$ cat config.mk
export PLATFORM = asap7
export DESIGN_NAME = cmd_initiator
export DESIGN_NICKNAME = d
export VERILOG_FILES = /design/src/rtl/cmd_initiator.sv
export SDC_FILE = /design/constraint.sdc
export NUM_CORES = 1
export LEC_CHECK = 0
export ABC_AREA = 0
export ABC_CLOCK_PERIOD_IN_PS = 380
export BUFFER_PORTS_ARGS = -buffer_cell BUFx4_ASAP7_75t_R
export CAP_MARGIN = 30
export CELL_PAD_IN_SITES_DETAIL_PLACEMENT = 1
export CELL_PAD_IN_SITES_GLOBAL_PLACEMENT = 1
export CORE_MARGIN = 1
export CORE_UTILIZATION = 31
export CORNER = BC
export CTS_BUF_LIST = BUFx8_ASAP7_75t_R
export CTS_CLUSTER_SIZE = 30
export DETAILED_ROUTE_END_ITERATION = 10
export PLACE_DENSITY_LB_ADDON = 0.08
export SLEW_MARGIN = 20
export SYNTH_ARGS = -nofsm -noshare
export SYNTH_HDL_FRONTEND = slang
export SYNTH_SLANG_ARGS = --single-unit
export TNS_END_PERCENT = 10
$ cat constraint.sdc
# times in ps, capacitances in fF
create_clock -name i_clk -period 380 [get_ports i_clk]
set_input_delay 76 -clock i_clk [delete_from_list [all_inputs] [get_ports i_clk]]
set_output_delay 76 -clock i_clk [all_outputs]
set_load 2 [all_outputs]
$ cat src/rtl/cmd_initiator.sv
// cmd_initiator: serializes a memory request into the 4-byte device command word,
//   then streams buffered write payload to the device or returns read response bytes.
// Latency: reset op accepted in cycle 0, bytes in cycles 1-4, o_done in cycle 5.
// Backpressure: device pushes stall on i_dev_input_full; reads stall on empty or !i_rd_ready.
//
// Ports:
//   i_clk, i_rst_n                         clock, synchronous active-low reset
//   i_req_valid/o_req_ready, i_req_op/addr/size   request handshake (ready only in IDLE)
//   i_wr_valid/o_wr_ready, i_wr_data       write payload, taken while filling the buffer
//   o_rd_valid/i_rd_ready, o_rd_data       read bytes returned to the user
//   o_dev_data_valid/o_dev_data, i_dev_input_full      device input byte stream
//   o_dev_data_read, i_dev_data, i_dev_output_empty    device output FIFO (FWFT)
//   o_busy, o_done, o_err                  status; o_err qualifies the o_done pulse
// Optional: define CMD_INITIATOR_TIMEOUT_EN to abort a stalled read after TIMEOUT_CYCLES.
module cmd_initiator #(
  parameter int MAX_BURST = 16
`ifdef CMD_INITIATOR_TIMEOUT_EN
  , parameter int TIMEOUT_CYCLES = 1024
`endif
) (
  input  logic        i_clk,
  input  logic        i_rst_n,
  input  logic        i_req_valid,
  output logic        o_req_ready,
  input  logic [1:0]  i_req_op,
  input  logic [13:0] i_req_addr,
  input  logic [13:0] i_req_size,
  input  logic        i_wr_valid,
  input  logic [7:0]  i_wr_data,
  output logic        o_wr_ready,
  output logic        o_rd_valid,
  output logic [7:0]  o_rd_data,
  input  logic        i_rd_ready,
  output logic        o_dev_data_valid,
  output logic [7:0]  o_dev_data,
  input  logic        i_dev_input_full,
  output logic        o_dev_data_read,
  input  logic [7:0]  i_dev_data,
  input  logic        i_dev_output_empty,
  output logic        o_busy,
  output logic        o_done,
  output logic        o_err
);

  localparam int CW = $clog2(MAX_BURST + 1);
  localparam int IW = (MAX_BURST > 1) ? $clog2(MAX_BURST) : 1;

  typedef enum logic [2:0] {IDLE, FILL, CMD, PAYLOAD, RESP, DONE} state_t;
  state_t state, state_nxt;

  logic [1:0]    op_q;
  logic [13:0]   addr_q, size_q;
  logic          err_q;
  logic [CW-1:0] cnt;
  logic [7:0]    wbuf [MAX_BURST];
  logic [7:0]    rd_data_q;
  logic          rd_valid_q;

  logic          accept, req_bad, push, pull, fill_we, cnt_last, tmo;
  logic [14:0]   size_p1, addr_end;
  logic [31:0]   cmd_word;

  assign accept   = i_req_valid && (state == IDLE);
  // 15-bit sums so a request ending past the top address cannot wrap and look legal
  assign size_p1  = {1'b0, i_req_size} + 15'd1;
  assign addr_end = {1'b0, i_req_addr} + {1'b0, i_req_size};
  assign req_bad  = (i_req_op == 2'd3) ||
                    ((i_req_op != 2'd0) &&
                     ((size_p1 > 15'(MAX_BURST)) || (addr_end > 15'd16383)));

  assign cmd_word = {2'b00, op_q, addr_q, size_q};
  assign cnt_last = (14'(cnt) == size_q);
  assign push     = ((state == CMD) || (state == PAYLOAD)) && !i_dev_input_full;
  assign pull     = (state == RESP) && !i_dev_output_empty && (!rd_valid_q || i_rd_ready);
  assign fill_we  = (state == FILL) && i_wr_valid;

`ifdef CMD_INITIATOR_TIMEOUT_EN
  localparam int TW = $clog2(TIMEOUT_CYCLES + 1);
  logic [TW-1:0] tmo_cnt;
  // Counts consecutive RESP cycles without a device read.
  always_ff @(posedge i_clk) begin
    if (!i_rst_n || (state != RESP) || pull) tmo_cnt <= '0;
    else                                     tmo_cnt <= tmo_cnt + TW'(1);
  end
  assign tmo = (state == RESP) && !pull && (tmo_cnt == TW'(TIMEOUT_CYCLES - 1));
`else
  assign tmo = 1'b0;
`endif

  // State register
  always_ff @(posedge i_clk) begin
    if (!i_rst_n) state <= IDLE;
    else          state <= state_nxt;
  end

  // Next-state logic
  always_comb begin
    state_nxt = state;
    case (state)
      IDLE:    if (accept) begin
                 if (req_bad)               state_nxt = DONE;
                 else if (i_req_op == 2'd2) state_nxt = FILL;
                 else                       state_nxt = CMD;
               end
      FILL:    if (fill_we && cnt_last) state_nxt = CMD;
      CMD:     if (push && (cnt[1:0] == 2'd3)) begin
                 case (op_q)
                   2'd0:    state_nxt = DONE;
                   2'd1:    state_nxt = RESP;
                   default: state_nxt = PAYLOAD;
                 endcase
               end
      PAYLOAD: if (push && cnt_last) state_nxt = DONE;
      RESP:    if ((pull && cnt_last) || tmo) state_nxt = DONE;
      // hold completion until the last read byte has been taken by the user
      DONE:    if (!rd_valid_q) state_nxt = IDLE;
      default: state_nxt = IDLE;
    endcase
  end

  // Request latch, shared byte counter and read output register
  always_ff @(posedge i_clk) begin
    if (!i_rst_n) begin
      op_q       <= '0;
      addr_q     <= '0;
      size_q     <= '0;
      err_q      <= 1'b0;
      cnt        <= '0;
      rd_data_q  <= '0;
      rd_valid_q <= 1'b0;
    end else begin
      if (accept) begin
        op_q   <= i_req_op;
        addr_q <= i_req_addr;
        size_q <= i_req_size;
        err_q  <= req_bad;
      end else if (tmo) begin
        err_q  <= 1'b1;
      end
      // one counter serves every phase; it restarts on each state change
      if (state_nxt != state)           cnt <= '0;
      else if (fill_we || push || pull) cnt <= cnt + CW'(1);
      if (pull) begin
        rd_data_q  <= i_dev_data;
        rd_valid_q <= 1'b1;
      end else if (i_rd_ready) begin
        rd_valid_q <= 1'b0;
      end
    end
  end

  // Write payload buffer; whole burst is held before the command goes out
  always_ff @(posedge i_clk) begin
    if (fill_we) wbuf[cnt[IW-1:0]] <= i_wr_data;
  end

  // Output logic
  always_comb begin
    o_req_ready      = (state == IDLE);
    o_busy           = (state != IDLE);
    o_wr_ready       = (state == FILL);
    o_dev_data_valid = push;
    o_dev_data_read  = pull;
    o_dev_data       = 8'h00;
    if (state == CMD) begin
      case (cnt[1:0])
        2'd0:    o_dev_data = cmd_word[7:0];
        2'd1:    o_dev_data = cmd_word[15:8];
        2'd2:    o_dev_data = cmd_word[23:16];
        default: o_dev_data = cmd_word[31:24];
      endcase
    end else if (state == PAYLOAD) begin
      o_dev_data = wbuf[cnt[IW-1:0]];
    end
    o_done = (state == DONE) && !rd_valid_q;
    o_err  = (state == DONE) && !rd_valid_q && err_q;
  end

  assign o_rd_valid = rd_valid_q;
  assign o_rd_data  = rd_data_q;

endmodule

$ cat asap7_excerpts/config.mk
# Some lines of asap7/config.mk
# A value set with ?= is a default, which the design's own settings replace.
export DONT_USE_CELLS          = *x1p*_ASAP7* *xp*_ASAP7*
export DONT_USE_CELLS          += SDF* ICG*
export IO_PLACER_H             ?= M4
export IO_PLACER_V             ?= M5
export PLACE_DENSITY ?= 0.60
export MIN_ROUTING_LAYER       ?= M2
export MIN_CLK_ROUTING_LAYER   ?= M4
export MAX_ROUTING_LAYER       ?= M7
$ cat asap7_excerpts/tech.lef
# Some lines of asap7/lef/asap7_tech_1x_201209.lef
LAYER M2
  TYPE ROUTING ;
  DIRECTION HORIZONTAL ;
  WIDTH 0.018 ;
  PITCH 0.045 0.036 ;
END M2
LAYER M3
  TYPE ROUTING ;
  DIRECTION VERTICAL ;
  PITCH 0.036 ;
  WIDTH 0.018 ;
END M3
LAYER M4
  TYPE ROUTING ;
  DIRECTION HORIZONTAL ;
  PITCH 0.048 ;
  WIDTH 0.024 ;
END M4
LAYER M5
  TYPE ROUTING ;
  DIRECTION VERTICAL ;
  PITCH 0.048 ;
  WIDTH 0.024 ;
END M5
LAYER M6
  TYPE ROUTING ;
  DIRECTION HORIZONTAL ;
  PITCH 0.064 ;
  WIDTH 0.032 ;
END M6
LAYER M7
  TYPE ROUTING ;
  DIRECTION VERTICAL ;
  PITCH 0.064 ;
  WIDTH 0.032 ;
  TYPE ROUTING ;
  DIRECTION VERTICAL ;
END M7
# Some lines of asap7/lef/asap7sc7p5t_28_R_1x_220121a.lef
SITE asap7sc7p5t
  CLASS CORE ;
  SIZE 0.054 BY 0.270 ;
END asap7sc7p5t
$ cat asap7_excerpts/setRC.tcl
# Some lines of asap7/setRC.tcl
# kohm/um and fF/um, for estimates until the routed wires are extracted.
set_layer_rc -layer M2 -resistance 4.62311E-02 -capacitance 1.84542E-01
set_layer_rc -layer M3 -resistance 3.63251E-02 -capacitance 1.53955E-01
set_layer_rc -layer M4 -resistance 2.03083E-02 -capacitance 1.89434E-01
set_layer_rc -layer M5 -resistance 1.93005E-02 -capacitance 1.71593E-01
set_layer_rc -layer M6 -resistance 1.18619E-02 -capacitance 1.76146E-01
set_layer_rc -layer M7 -resistance 1.25311E-02 -capacitance 1.47030E-01
set_wire_rc -signal -resistance 3.23151E-02 -capacitance 1.73323E-01
set_wire_rc -clock -resistance 5.13971E-02 -capacitance 1.44549E-01
$ cat asap7_excerpts/cells.lib
/* An excerpt, not the whole library; the values are those that the flow read. It holds, for a
   selection of cell families, the type with the most total area after synthesis of run 1. Some
   cells of the worst setup path after layout of run 1 are included. Delay tables are given for some
   arcs of that path. Of an arc's conditions, only those that set its delay on the path are kept.
   Further tables are examples, with their first few index points only. Units and nominal
   conditions, the same in each file, are given once. Other cells, attributes and tables are
   omitted. */
/* asap7/lib/NLDM/asap7sc7p5t_AO_RVT_FF_nldm_211120.lib.gz */
library (asap7sc7p5t_AO_RVT_FF_nldm_211120) {
  delay_model : table_lookup;
  capacitive_load_unit (1,ff);
  leakage_power_unit : "1pW";
  time_unit : "1ps";
  voltage_unit : "1V";
  nom_temperature : 0;
  nom_voltage : 0.77;
  operating_conditions (PVT_0P77V_0C) {
    process : 1;
    temperature : 0;
    voltage : 0.77;
  }
  lu_table_template (delay_template_7x7_x1) {
    variable_1 : input_net_transition;
    variable_2 : total_output_net_capacitance;
  }
  cell (AO21x1_ASAP7_75t_R) {
    area : 0.08748;
    leakage_power () {
      value : 82.0151;
    }
    pin (Y) {
      direction : output;
      function : "(A1 * A2) + (B)";
      timing () {
        related_pin : "B";
        timing_sense : positive_unate;
        timing_type : combinational;
        when : "(!A1 * A2)";
        cell_fall (delay_template_7x7_x1) {
          index_1 ("5, 10, 20, 40, 80, 160, 320");
          index_2 ("0.72, 1.44, 2.88, 5.76, 11.52, 23.04, 46.08");
          values ( \
            "14.9859, 17.1689, 20.9613, 27.8794, 41.2786, 67.9014, 121.083", \
            "16.1007, 18.2854, 22.0666, 28.9953, 42.4014, 69.0261, 122.209", \
            "18.1893, 20.3957, 24.1997, 31.1317, 44.5267, 71.1549, 124.335", \
            "21.4145, 23.7052, 27.5874, 34.5734, 48.0512, 74.688, 127.859", \
            "26.231, 28.6314, 32.6428, 39.769, 53.2913, 80.0352, 133.199", \
            "33.7709, 36.3984, 40.5847, 47.8101, 61.3779, 88.0961, 141.433", \
            "45.2899, 48.1824, 52.787, 60.49, 74.245, 101.124, 154.347" \
          );
        }
      }
    }
    pin (A1) {
      direction : input;
      capacitance : 0.620008;
      rise_capacitance : 0.620008;
      fall_capacitance : 0.611597;
    }
    pin (A2) {
      direction : input;
      capacitance : 0.634173;
      rise_capacitance : 0.634173;
      fall_capacitance : 0.634001;
    }
    pin (B) {
      direction : input;
      capacitance : 0.634463;
      rise_capacitance : 0.626818;
      fall_capacitance : 0.634463;
    }
  }
}
/* asap7/lib/NLDM/asap7sc7p5t_OA_RVT_FF_nldm_211120.lib.gz */
library (asap7sc7p5t_OA_RVT_FF_nldm_211120) {
  power_lut_template (power_template_7x7_x1) {
    variable_1 : input_transition_time;
    variable_2 : total_output_net_capacitance;
  }
  cell (OA211x2_ASAP7_75t_R) {
    area : 0.11664;
    leakage_power () {
      value : 109.87;
    }
    pin (Y) {
      direction : output;
      function : "(A1 * B * C) + (A2 * B * C)";
      internal_power () {
        related_pin : "C";
        when : "(!A1 * A2 * B)";
        rise_power (power_template_7x7_x1) {
          index_1 ("5, 10, 20");
          index_2 ("1.44, 2.88");
          values ( \
            "0.241871, 0.248194", \
            "0.239628, 0.245737", \
            "0.236844, 0.242005" \
          );
        }
      }
    }
    pin (A1) {
      direction : input;
      capacitance : 0.541166;
      rise_capacitance : 0.536639;
      fall_capacitance : 0.541166;
    }
    pin (A2) {
      direction : input;
      capacitance : 0.570419;
      rise_capacitance : 0.570067;
      fall_capacitance : 0.570419;
    }
    pin (B) {
      direction : input;
      capacitance : 0.437017;
      rise_capacitance : 0.437017;
      fall_capacitance : 0.430291;
    }
    pin (C) {
      direction : input;
      capacitance : 0.447261;
      rise_capacitance : 0.447261;
      fall_capacitance : 0.439142;
    }
  }
}
/* asap7/lib/NLDM/asap7sc7p5t_SIMPLE_RVT_FF_nldm_211120.lib.gz */
library (asap7sc7p5t_SIMPLE_RVT_FF_nldm_250407) {
  lu_table_template (delay_template_7x7) {
    variable_1 : input_net_transition;
    variable_2 : total_output_net_capacitance;
  }
  cell (NAND2x1_ASAP7_75t_R) {
    area : 0.08748;
    pin (Y) {
      direction : output;
      function : "(!A) + (!B)";
      timing () {
        related_pin : "B";
        timing_sense : negative_unate;
        timing_type : combinational;
        cell_fall (delay_template_7x7) {
          index_1 ("5, 10, 20, 40, 80, 160, 320");
          index_2 ("0.72, 1.44, 2.88, 5.76, 11.52, 23.04, 46.08");
          values ( \
            "5.07962, 6.60964, 9.56679, 15.401, 26.994, 50.1675, 96.4414", \
            "6.2146, 8.04685, 11.0664, 16.9149, 28.5445, 51.6913, 98.0291", \
            "7.52647, 9.95867, 13.8238, 19.9753, 31.6101, 54.7895, 101.113", \
            "9.01385, 12.2779, 17.3905, 25.3686, 37.7962, 60.9974, 107.375", \
            "10.4924, 14.7092, 21.5665, 32.2384, 48.427, 73.4517, 119.847", \
            "11.2839, 16.9624, 26.0131, 40.2937, 61.8858, 94.5008, 144.766", \
            "10.0819, 17.6799, 29.8127, 48.5209, 77.6413, 121.129, 186.739" \
          );
        }
      }
    }
    pin (A) {
      direction : input;
      capacitance : 1.07898;
      rise_capacitance : 1.07898;
      fall_capacitance : 1.04531;
    }
    pin (B) {
      direction : input;
      capacitance : 1.08055;
      rise_capacitance : 1.07894;
      fall_capacitance : 1.08055;
    }
  }
  cell (NOR2x1_ASAP7_75t_R) {
    area : 0.08748;
    cell_leakage_power : 45.8729;
    leakage_power () {
      value : 45.8729;
    }
    pin (Y) {
      direction : output;
      function : "(!A * !B)";
    }
    pin (A) {
      direction : input;
      capacitance : 1.08944;
      rise_capacitance : 1.05275;
      fall_capacitance : 1.08944;
    }
    pin (B) {
      direction : input;
      capacitance : 1.10419;
      rise_capacitance : 1.10419;
      fall_capacitance : 1.10223;
    }
  }
}
/* asap7/lib/NLDM/asap7sc7p5t_SEQ_RVT_FF_nldm_220123.lib */
library (asap7sc7p5t_SEQ_RVT_FF_nldm_220123) {
  power_lut_template (passive_power_template_7x1) {
    variable_1 : input_transition_time;
  }
  cell (DFFHQNx1_ASAP7_75t_R) {
    area : 0.2916;
    leakage_power () {
      value : 150.698;
    }
    pin (QN) {
      direction : output;
      function : "IQN";
    }
    pin (CLK) {
      direction : input;
      capacitance : 0.52201;
      rise_capacitance : 0.517449;
      fall_capacitance : 0.52201;
      internal_power () {
        when : "(!D * !QN)";
        fall_power (passive_power_template_7x1) {
          index_1 ("5, 10, 20");
          values ( \
            "0.729938, 0.724046, 0.718802" \
          );
        }
      }
    }
    pin (D) {
      direction : input;
      capacitance : 0.62135;
      rise_capacitance : 0.62135;
      fall_capacitance : 0.619256;
    }
    ff (IQN,IQNN) {
      clocked_on : "CLK";
      next_state : "!D";
    }
  }
}
Cells and area after synthesis of run 1, for the excerpt's cell types.
Cells by type: DFFHQNx1 (count 180, area 52.488 um^2); OA211x2 (count 111, area 12.947 um^2); AO21x1 (count 137, area 11.985 um^2); NOR2x1 (count 124, area 10.848 um^2); NAND2x1 (count 113, area 9.885 um^2); types not in the excerpt (36) (count 405, area 34.088 um^2); all cells (count 1070, area 132.241 um^2).

Worst setup path after layout of run 1, arc by arc. Loads are pin plus wire capacitance. Wire resistance can move a delay away from a plain table lookup.

Path type: register to output. Clock arrival at the launching flip-flop: 50.1 ps.

Arc by arc: DFFHQNx3 (pins CLK->QN, transitions rise->rise, wire delay to the input 0.0 ps, input slew 14.3 ps, load capacitance 9.49 fF, cell delay 59.2 ps, arrival at the output 109.3 ps); BUFx3 (pins A->Y, transitions rise->rise, wire delay to the input 2.2 ps, input slew 37.8 ps, load capacitance 4.57 fF, cell delay 22.2 ps, arrival at the output 133.7 ps); BUFx4f (pins A->Y, transitions rise->rise, wire delay to the input 0.5 ps, input slew 13.6 ps, load capacitance 19.31 fF, cell delay 23.0 ps, arrival at the output 157.2 ps); NAND2x1 (pins B->Y, transitions rise->fall, wire delay to the input 6.1 ps, input slew 39.6 ps, load capacitance 0.48 fF, cell delay 7.9 ps, arrival at the output 171.2 ps); OA211x2 (pins C->Y, transitions fall->fall, wire delay to the input 0.0 ps, input slew 10.8 ps, load capacitance 0.76 fF, cell delay 27.5 ps, arrival at the output 198.8 ps); OR3x1 (pins C->Y, transitions fall->fall, wire delay to the input 0.1 ps, input slew 9.7 ps, load capacitance 1.33 fF, cell delay 22.6 ps, arrival at the output 221.5 ps); AND3x1 (pins C->Y, transitions fall->fall, wire delay to the input 0.3 ps, input slew 13.2 ps, load capacitance 0.73 fF, cell delay 14.0 ps, arrival at the output 235.8 ps); OA21x2 (pins A2->Y, transitions fall->fall, wire delay to the input 0.1 ps, input slew 6.5 ps, load capacitance 2.24 fF, cell delay 18.4 ps, arrival at the output 254.3 ps); AO21x1 (pins B->Y, transitions fall->fall, wire delay to the input 0.7 ps, input slew 10.8 ps, load capacitance 1.47 fF, cell delay 18.4 ps, arrival at the output 273.4 ps); BUFx4 (pins A->Y, transitions fall->fall, wire delay to the input 0.3 ps, input slew 11.8 ps, load capacitance 2.23 fF, cell delay 20.4 ps, arrival at the output 294.1 ps).

Data arrival time: 294.3 ps. Data required time: 304.0 ps. Slack: 9.7 ps.

==> results.md, run 1 <==
* DIE WIDTH at 22.7 um
* Diode count at 0
* Pin count of the biggest net entering global routing at 53
* Buffers on Ports at 76
* Cells after Synth at 1070
* Max-Slew Margin vs Limit at 61.6%
* Total track usage at 8.12%
* Starting Density at 31.3%
* Fin util at 34.3%
* DP Worst Slack at 58.8 ps
* Worst reg2reg startpoint: cnt[1]
* RSZ-0062 raised after global routing: true
* Crit path DAT at 294 ps
* Root buffer cell: BUFx8
* Critical path required time at 304 ps
* CP Capture Type: output port
* Synth top area share at 39.7%
* Final Skew at 5.45 ps
* Vias at 9062
* Register bit total from synthesis at 180
* Drt wl/cell at 2.67 um
* LEAKAGE at 99.6 nW
* Setup slack, reg-to-reg at 112 ps
* Die Span Y at 22.7 um
* Vias in the first global route at 8548
* Min-delay worst type: input port to register
* Peak VDD IR at 3.52 mV
* Distinct cell type count after synthesis at 41
* Crit Path Max Fanout at 20
* Max Slew Vio Count at 0
* # setup viols final at 0
* Area delta synth->final at 9.40%
* Hold path depth at 2
* Initial DRC count at 112
* Sequential fraction of the synthesis area at 39.7%
* R2R cell count at 8
* DRT Wirelength at 3.38 mm
* CTS Buf Count at 17
* Syn nets at 1123
* Setup CP Type: register to output port
* I/O pins at 77
* H-Tree Depth at 4
* Tmin final at 370 ps
* ANT nets after route at 0
* Max Freq at 2700 MHz
* Top cells by count, synth: DFFHQNx1, AO21x1, NOR2x1
* Worst Tran Pin Value at 123 ps
* Skew-Pair Late Insertion Delay at 53 ps
* Type of origin of the critical path: register
* Total power at 0.00175 W
* Global-route wire length before repair at 4.98 mm
* First-pass DRT Iterations at 4
* Area leader, netlist: DFFHQNx1
* Vias per inst at 7.16
* CTS tree: done
* GP Congestion at 0.540
* Total Die Area at 513 um2
* Synth area leaders: DFFHQNx1, OA211x2, AO21x1, NOR2x1, NAND2x1
* Slack of the critical path at 9.66 ps
* Dpl cell area at 139 um2
* Final Hold Viols at 0
* Reg clk slew, reported paths at 15 ps
* Layout cell share with drive strength beyond 1 at 30.9%
* # rows at 76
* Remaining global-route overflow at 0
* Hpwl dp at 2.39 mm
* Post-synthesis async set-or-reset flop share at 0%
* Fin crit share at 97.5%
* Most frequent cell after synthesis: DFFHQNx1
* Mean Syn Cell Area at 0.124 um2
* Worst Hold Path EP: op_q[1]
* YS warnings at 1
* CTS Sinks at 180
* Core Area at 422 um2
* Worst R2R End: cnt[1]
* Max cap viols at 0
* Final instance area at 145 um2
* Outcome: complete, no violations
* DR DRC count at 0
* Final net count at 1153
* Mapped cell area at 132 um2
* Clock Path Buffers at 2
* Hold path start: i_req_op[1]
* Ys flop type: DFFHQNx1
* Cell Pwr Density at 12100 mW/mm2
stage by stage:
stage          hold slack [ps]  TNS, ps  instances
6_report                  43.7        0       1265
2_1_floorplan             44.1        0       1070
3_5_place_dp              45.4        0       1230
5_1_grt                   37.8   -0.705       1265
3_3_place_gp              45.2        0       1230
4_1_cts                   40.7        0       1263
flip-flops by register name, summed over array words and instances, names as in the netlist, named ones only:
register / cells
size_q: 14
cnt: 5
addr_q: 14
op_q: 2
o_rd_data: 8
o_rd_valid: 1
err_q: 1
wbuf: 128
state: 3
cell usage in the layout, fill, tap and decap left out, types with 17 or more instances in the layout:
master and instances:
AND3x1 33, AO21x1 137, INVx1 108, NAND2x1 113, OR2x2 24, OR3x1 42, BUFx8 17, OA21x2 37
OA211x2 111, AND2x2 17, DFFHQNx1 178, NOR2x1 124, BUFx4 76
cells by family after synthesis:
logic type	synth area share [%]
xor gates and xnor gates	0.981
DFF	39.7
AOI/OAI and AO/OA	24.6
buffers and inverters	8.60
and+or+nand+nor	26.2
area by class of cell:
type | count | area (um2)
Fill cell | 2395 | 278
Tap cell | 152 | 4.43
Timing Repair Buffer | 91 | 9.80
Inverter | 110 | 4.86
Clock inverter | 15 | 1.71
Multi-Input combinational cell | 700 | 68.4
Clock buffer | 17 | 2.97
Sequential cell | 180 | 52.5
what timing repair did:
action                                 in CTS  in global routing
setup endpoints to repair                   1                  8
setup buffers                               1                  1
resized for setup                           0                  2
pin swaps                                   0                  0
endpoints found under the hold margin       0                  0
hold buffers                                0                  0
cloned                                      0                  1
worst max-delay path, stage by stage, from the launching register on:
cell	delay (ps)
DFFHQNx3	59
BUFx3	22
BUFx4f	23
NAND2x1	8
OA211x2	28
OR3x1	23
AND3x1	14
OA21x2	18
AO21x1	18
BUFx4	20
metal layers:
layer	GRT usage (%)	vias up	share of wire (%)	wire length, um
M4	2.71	56	4.5	152
M3	16.3	248	49	1670
M7	0	-	0	0
M2	18.7	5101	44	1490
M5	1.93	0	1.9	63
M1	-	3657	-	-
M6	0	0	0	0
worst max-delay path by stage:
| stage | start | to | depth (start not counted) |
|---|---|---|---|
| 2_1_floorplan | register | o_dev_data[0] | 8 |
| 3_3_place_gp | register | o_dev_data[0] | 8 |
| 3_5_place_dp | register | o_dev_data[0] | 8 |
| 4_1_cts | register | o_dev_data[0] | 8 |
| 5_1_grt | register | o_dev_data[7] | 9 |
| 6_report | register | o_dev_data[7] | 9 |
report_power, final:
part           switching (W)  internal (W)
Combinational       0.000171      0.000210
Clock               0.000293      0.000227
Sequential         0.0000464      0.000808
Note: power is estimated with default switching activity, not from simulation.
==> run 2: changes to the inputs <==
Settings changed: CTS_BUF_LIST BUFx8_ASAP7_75t_R to BUFx2_ASAP7_75t_R.
==> run 2 against run 1 <==
  * Fmax decreased by 1.7%
  * Sequential power about the same
  * Sequential cell count unchanged
  * Clock skew decreased by 0.052 ps
  * Count of clock-buffer cells in the layout unchanged
  * Critical path depth unchanged
  * Highest routed layer unchanged
  * First-iteration DRC count increased by 13%
  * Clock power is 28% lower
  * Register-to-register slack got worse by 2 ps
==> results.md, run 2 (synthesized netlist as in run 1, its figures left out) <==
* RSZ-0062 raised after global routing: true (unchanged)
* Final net count at 1162 (was 1153)
* CTS Buf Count at 17 (unchanged)
* Crit path largest cell delay at 56 ps (was 59 ps)
* DR DRC count at 0 (unchanged)
* Total power at 0.00162 W (was 0.00175 W)
* Peak VDD IR at 2.54 mV (was 3.52 mV)
* Max Freq at 2650 MHz (was 2700 MHz)
* Max cap viols at 0 (unchanged)
* CTS tree: done (unchanged)
* I/O pins at 77 (unchanged)
* CTS Hold Bufs at 0 (unchanged)
* DIE WIDTH at 22.7 um (unchanged)
* Reg clk slew, reported paths at 36 ps (was 15 ps)
* Starting Density at 31.3% (unchanged)
* Layout cell share with drive strength beyond 1 at 31.7% (was 30.9%)
* Final Hold Viols at 0 (unchanged)
* Crit-path cells: BUFx12f -> BUFx16f -> NAND2x1 -> OA211x2 -> OR3x1 -> AND3x1 -> OA21x2 -> AO21x1 -> BUFx4 (was BUFx3 -> BUFx4f -> NAND2x1 -> OA211x2 -> OR3x1 -> AND3x1 -> OA21x2 -> AO21x1 -> BUFx4)
* Vias at 9188 (was 9062)
* Most frequent cells in the layout: DFFHQNx1, AO21x1, NOR2x1, NAND2x1, OA211x2 (unchanged)
* CP Capture Type: output port (unchanged)
* Crit path DAT at 301 ps (was 294 ps)
* Initial DRC count at 127 (was 112)
* Fin cells at 1274 (was 1265)
* Root buffer cell: BUFx2 (was BUFx8)
* Total Die Area at 513 um2 (unchanged)
* Worst Tran Pin Value at 122 ps (was 123 ps)
* Drt wl/cell at 2.71 um (was 2.67 um)
* Area delta synth->final at 9.68% (was 9.40%)
* Slowest CP cell: DFFHQNx3 (unchanged)
* H-Tree Depth at 4 (unchanged)
* Diode count at 0 (unchanged)
* Max Slew Vio Count at 0 (unchanged)
* Global-route wire length before repair at 5.09 mm (was 4.98 mm)
* Final Skew at 5.40 ps (was 5.45 ps)
* Vias in the first global route at 8664 (was 8548)
* Fin crit share at 99.1% (was 97.5%)
* Crit Path Max Fanout at 8 (was 20)
* Type of origin of the critical path: register (unchanged)
* Outcome: complete, no violations (unchanged)
* # rows at 76 (unchanged)
* Core Area at 422 um2 (unchanged)
* ANT nets after route at 0 (unchanged)
* LEAKAGE at 102 nW (was 99.6 nW)
* Max FFs per register at 128 (unchanged)
* Total track usage at 8.31% (was 8.12%)
* Setup CP Type: register to output port (unchanged)
* Clock Path Buffers at 2 (unchanged)
* Remaining global-route overflow at 0 (unchanged)
* GP Congestion at 0.540 (unchanged)
* Die Span Y at 22.7 um (unchanged)
* Most common cell after layout, fill and taps aside: DFFHQNx1 (unchanged)
* Min-delay worst type: input port to register (unchanged)
* DP Worst Slack at 58.8 ps (unchanged)
* Max-Slew Margin vs Limit at 61.8% (was 61.6%)
* Buffers on Ports at 76 (unchanged)
* Pin count of the biggest net entering global routing at 45 (was 53)
* CTS Sinks at 180 (unchanged)
* Tmin final at 377 ps (was 370 ps)
* First-pass DRT Iterations at 4 (unchanged)
* Fill cells at 2413 (was 2395)
* DRT Wirelength at 3.45 mm (was 3.38 mm)
* Post-placement cell count at 1230 (unchanged)
* Vias per inst at 7.21 (was 7.16)
* Slack of the critical path at 3.23 ps (was 9.66 ps)
* Skew-Pair Late Insertion Delay at 71 ps (was 53 ps)
* Cell Pwr Density at 11200 mW/mm2 (was 12100 mW/mm2)
* Hpwl dp at 2.39 mm (unchanged)
* # setup viols final at 0 (unchanged)
* Critical path required time at 304 ps (about the same)
* Register area at 52.5 um2 (unchanged)
* Area occupied by multi-input gates at 68.5 um2 (was 68.4 um2)
## run 2: path summary, 6_finish.rpt
| kind | slack (ps) | depth (start not counted) | endpoint | start |
|---|---|---|---|---|
| setup reg to reg | 109 | 8 | register | cnt[1] |
| hold reg to reg | 47 | 2 | wbuf[15][7] | wbuf[15][7] |
| hold / removal | 24 | 2 | op_q[1] | i_req_op[1] |
| setup / recovery | 3 | 9 | o_dev_data[1] | register |
## run 2: power breakdown
| group | switching (W) | internal (W) |
|---|---|---|
| logic | 0.000176 | 0.000222 |
| registers | 0.0000464 | 0.000805 |
| clock network | 0.000284 | 0.0000905 |
| total | 0.000506 | 0.00112 |
## run 2: critical path: cells and delay by family (launching register included)
| family | cells | cell delay, ps |
|---|---|---|
| AO/OA/AOI/OAI | 3 | 66 |
| buffers and inverters | 3 | 58 |
| flip-flops | 1 | 56 |
| AND/OR/NAND/NOR | 3 | 42 |
## run 2: final cells by class
| cell class | count | share of cell area (%) |
|---|---|---|
| timing repair buffer | 100 | 8.11 |
| multi-input combinational | 700 | 47.2 |
| sequential | 180 | 36.2 |
| clock inverter | 15 | 1.18 |
| inverter | 110 | 3.36 |
| tap | 152 | 3.06 |
| clock buffer | 17 | 0.854 |
## run 2: repair_timing
item                       CTS  global route
setup endpoints to repair    8             8
gates cloned                 3             1
setup buffers                8             0
pin swaps                    9            17
resized for setup           17             4
## run 2: per-stage QoR
step	hold slack [ps]	instance area, um2	util [%]	TNS (ps)
CTS	16.3	145	34.3	-3.71
global route	11.4	145	34.4	-115
global placement	45.2	139	33.0	0
detailed placement	45.4	139	33.0	0
floorplan	44.1	132	-	0
finish	24.3	145	34.4	0
## run 2: metal layers
layer	wire length, um	GRT usage (%)	part of all wire [%]	up-vias
M1	-	-	-	3675
M7	0	0	0	-
M4	165	2.69	4.8	59
M2	1510	19.0	44	5190
M3	1720	16.8	50	264
M5	62	1.93	1.8	0
M6	0	0	0	0
==> run 3: changes to the inputs <==
Settings changed: BUFFER_PORTS_ARGS -buffer_cell BUFx4_ASAP7_75t_R to -buffer_cell BUFx2_ASAP7_75t_R.
==> run 3 against run 2 <==
  * Clock skew increased by 0.28 ps
  * Sequential share of layout area increased by 0.61 points
  * Register-to-register slack got worse by 12 ps
  * Final cell count about the same
  * Total power decreased by 1.3%
  * Non-clock buffer count increased by 1
  * Via count increased by 1.5%
  * First-iteration DRC count increased by 65%
  * Die area unchanged
  * Critical path depth unchanged
  * Sequential cell count unchanged
  * Final area decreased by 1.7%
  * Critical path type unchanged
  * Critical endpoint is now o_dev_data[0]
==> results.md, run 3 (synthesized netlist as in run 1, its figures left out) <==
* Outcome: complete, no violations (unchanged)
* LEAKAGE at 100 nW (was 102 nW)
* Diode count at 0 (unchanged)
* Crit Path Max Fanout at 6 (was 8)
* Switching share of total power at 31.1% (was 31.2%)
* Max FFs per register at 128 (unchanged)
* Final Hold Viols at 0 (unchanged)
* Buf/Inv on CP at 3 (unchanged)
* Remaining global-route overflow at 0 (unchanged)
* GP Congestion at 0.552 (was 0.540)
* Root buffer cell: BUFx2 (unchanged)
* I/O pins at 77 (unchanged)
* Crit path DAT at 295 ps (was 301 ps)
* CTS Sinks at 180 (unchanged)
* Drt wl/cell at 2.76 um (was 2.71 um)
* CTS Buf Count at 17 (unchanged)
* Vias per inst at 7.31 (was 7.21)
* Max cap viols at 0 (unchanged)
* ANT nets after route at 0 (unchanged)
* Max Slew Vio Count at 0 (unchanged)
* Buffers on Ports at 76 (unchanged)
* Hold path depth at 2 (unchanged)
* Dpl cell area at 137 um2 (was 139 um2)
* Crit path largest cell delay at 60 ps (was 56 ps)
* Comb power frac at 24.5% (about the same)
* Reg clk slew, reported paths at 35 ps (was 36 ps)
* Slowest CP cell: DFFHQNx3 (unchanged)
* Final Skew at 5.68 ps (was 5.40 ps)
* Max-Slew Margin vs Limit at 61.8% (about the same)
* Type of origin of the critical path: register (unchanged)
* # setup viols final at 0 (unchanged)
* Core Area at 422 um2 (unchanged)
* Final net count at 1163 (was 1162)
* CP Capture Type: output port (unchanged)
* Clock Path Buffers at 2 (unchanged)
* DP Worst Slack at 67.0 ps (was 58.8 ps)
* # rows at 76 (unchanged)
* Setup CP Type: register to output port (unchanged)
* CTS tree: done (unchanged)
* First-pass DRT Iterations at 4 (unchanged)
* Worst Hold Slack at 21.3 ps (was 24.3 ps)
* Fin util at 33.8% (was 34.4%)
* Crit-path leading delay family: compound AO/OA/AOI/OAI gates (unchanged)
* DRT Wirelength at 3.53 mm (was 3.45 mm)
* Tmin final at 371 ps (was 377 ps)
* Sequential Power Share at 53.2% (was 52.4%)
* Min-delay worst type: input port to register (unchanged)
* Initial DRC count at 210 (was 127)
* Fill cells at 2445 (was 2413)
* DR DRC count at 0 (unchanged)
* Total Die Area at 513 um2 (unchanged)
* Skew-Pair Late Insertion Delay at 71 ps (about the same)
* Max Freq at 2690 MHz (was 2650 MHz)
* Worst Tran Pin Value at 122 ps (about the same)
* Clock share of power at 22.4% (was 23.1%)
* Total track usage at 8.35% (was 8.31%)
* Peak VDD IR at 2.42 mV (was 2.54 mV)
* Switching power at 0.000499 W (was 0.000506 W)
* Slack of the critical path at 8.58 ps (was 3.23 ps)
* Cell Pwr Density at 11200 mW/mm2 (about the same)
* Starting Density at 31.3% (unchanged)
* H-Tree Depth at 4 (unchanged)
* Crit-path cells: BUFx6f -> BUFx16f -> NAND2x1 -> OA211x2 -> OR3x1 -> AND3x1 -> AO21x1 -> AO32x1 -> BUFx3 (was BUFx12f -> BUFx16f -> NAND2x1 -> OA211x2 -> OR3x1 -> AND3x1 -> OA21x2 -> AO21x1 -> BUFx4)
* Pin count of the biggest net entering global routing at 45 (unchanged)
* RSZ-0062 raised after global routing: true (unchanged)
* Vias in the first global route at 8709 (was 8664)
* Critical Path Stages at 9 (unchanged)
* Most frequent cells in the layout: DFFHQNx1, AO21x1, NOR2x1, NAND2x1, OA211x2 (unchanged)
* Critical path required time at 304 ps (about the same)
* Final instance area at 143 um2 (was 145 um2)
* Vias at 9325 (was 9188)
* Die Span Y at 22.7 um (unchanged)
* Fin crit share at 97.7% (was 99.1%)
* DIE WIDTH at 22.7 um (unchanged)
* Hpwl dp at 2.37 mm (was 2.39 mm)
* Area delta synth->final at 7.84% (was 9.68%)
* Layout cell share with drive strength beyond 1 at 31.7% (about the same)
* Most common cell after layout, fill and taps aside: DFFHQNx1 (unchanged)
* Global-route wire length before repair at 5.11 mm (was 5.09 mm)
* Internal at 0.00110 W (was 0.00112 W)
* R2R cell count at 7 (was 8)
==> run 3: what timing repair did <==
item | CTS | global route
setup endpoints to repair | 8 | 8
hold buffers | 0 | 0
endpoints found under the hold margin | 0 | 0
cloned | 3 | 7
setup buffers | 5 | 0
pin swaps | 0 | 19
gates resized for setup | 11 | 31
==> run 3: worst register-to-register path: stages (launching register included) <==
cell      delay (ps)
DFFHQNx1          79
BUFx6f            39
OR2x2             32
OR5x1             42
OAI21x1           14
OA31x2            23
OA21x2            21
AND3x1            24
==> run 3: cell type report <==
class / count / area (um2) / area share (%)
timing repair buffer: 101 / 9.94 / 6.97
clock buffer: 18 / 1.31 / 0.920
inverter: 110 / 4.88 / 3.43
multi-input combinational: 700 / 68.4 / 48.0
tap: 152 / 4.43 / 3.11
sequential: 180 / 52.5 / 36.8
clock inverter: 14 / 1.08 / 0.757
==> run 3: final timing paths <==
path	to	slack, ps	startpoint
max	o_dev_data[0]	9	register
min	op_q[1]	21	i_req_op[1]
max reg2reg	register	98	cnt[1]
min reg2reg	wbuf[15][6]	46	wbuf[15][6]
==> run 3: per-layer routing <==
layer  up-vias  wire length [um]  global-route usage [%]
M1        3675                 -                       -
M5           0                53                    1.61
M3         299              1680                    16.2
M2        5298              1600                    19.9
M7           -                 0                       0
M4          53               186                    3.07
M6           0                 0                       0
==> run 3: power by group through the flow <==
stage                     logic (W)  clock network, W  registers, W
after detailed placement   0.000363                 0      0.000882
after global routing       0.000412          0.000393      0.000857
after floorplan            0.000310                 0      0.000871
after CTS                  0.000379          0.000371      0.000852
after global placement     0.000363                 0      0.000883
final                      0.000392          0.000358      0.000852
==> run 3: per-stage QoR <==
step / setup TNS (ps) / total power [W] / instances
after floorplan: 0 / 0.00118 / 1070
after global placement: 0 / 0.00125 / 1228
after detailed placement: 0 / 0.00125 / 1228
after CTS: 0 / 0.00160 / 1268
after global routing: -65.3 / 0.00166 / 1275
final: 0 / 0.00160 / 1275
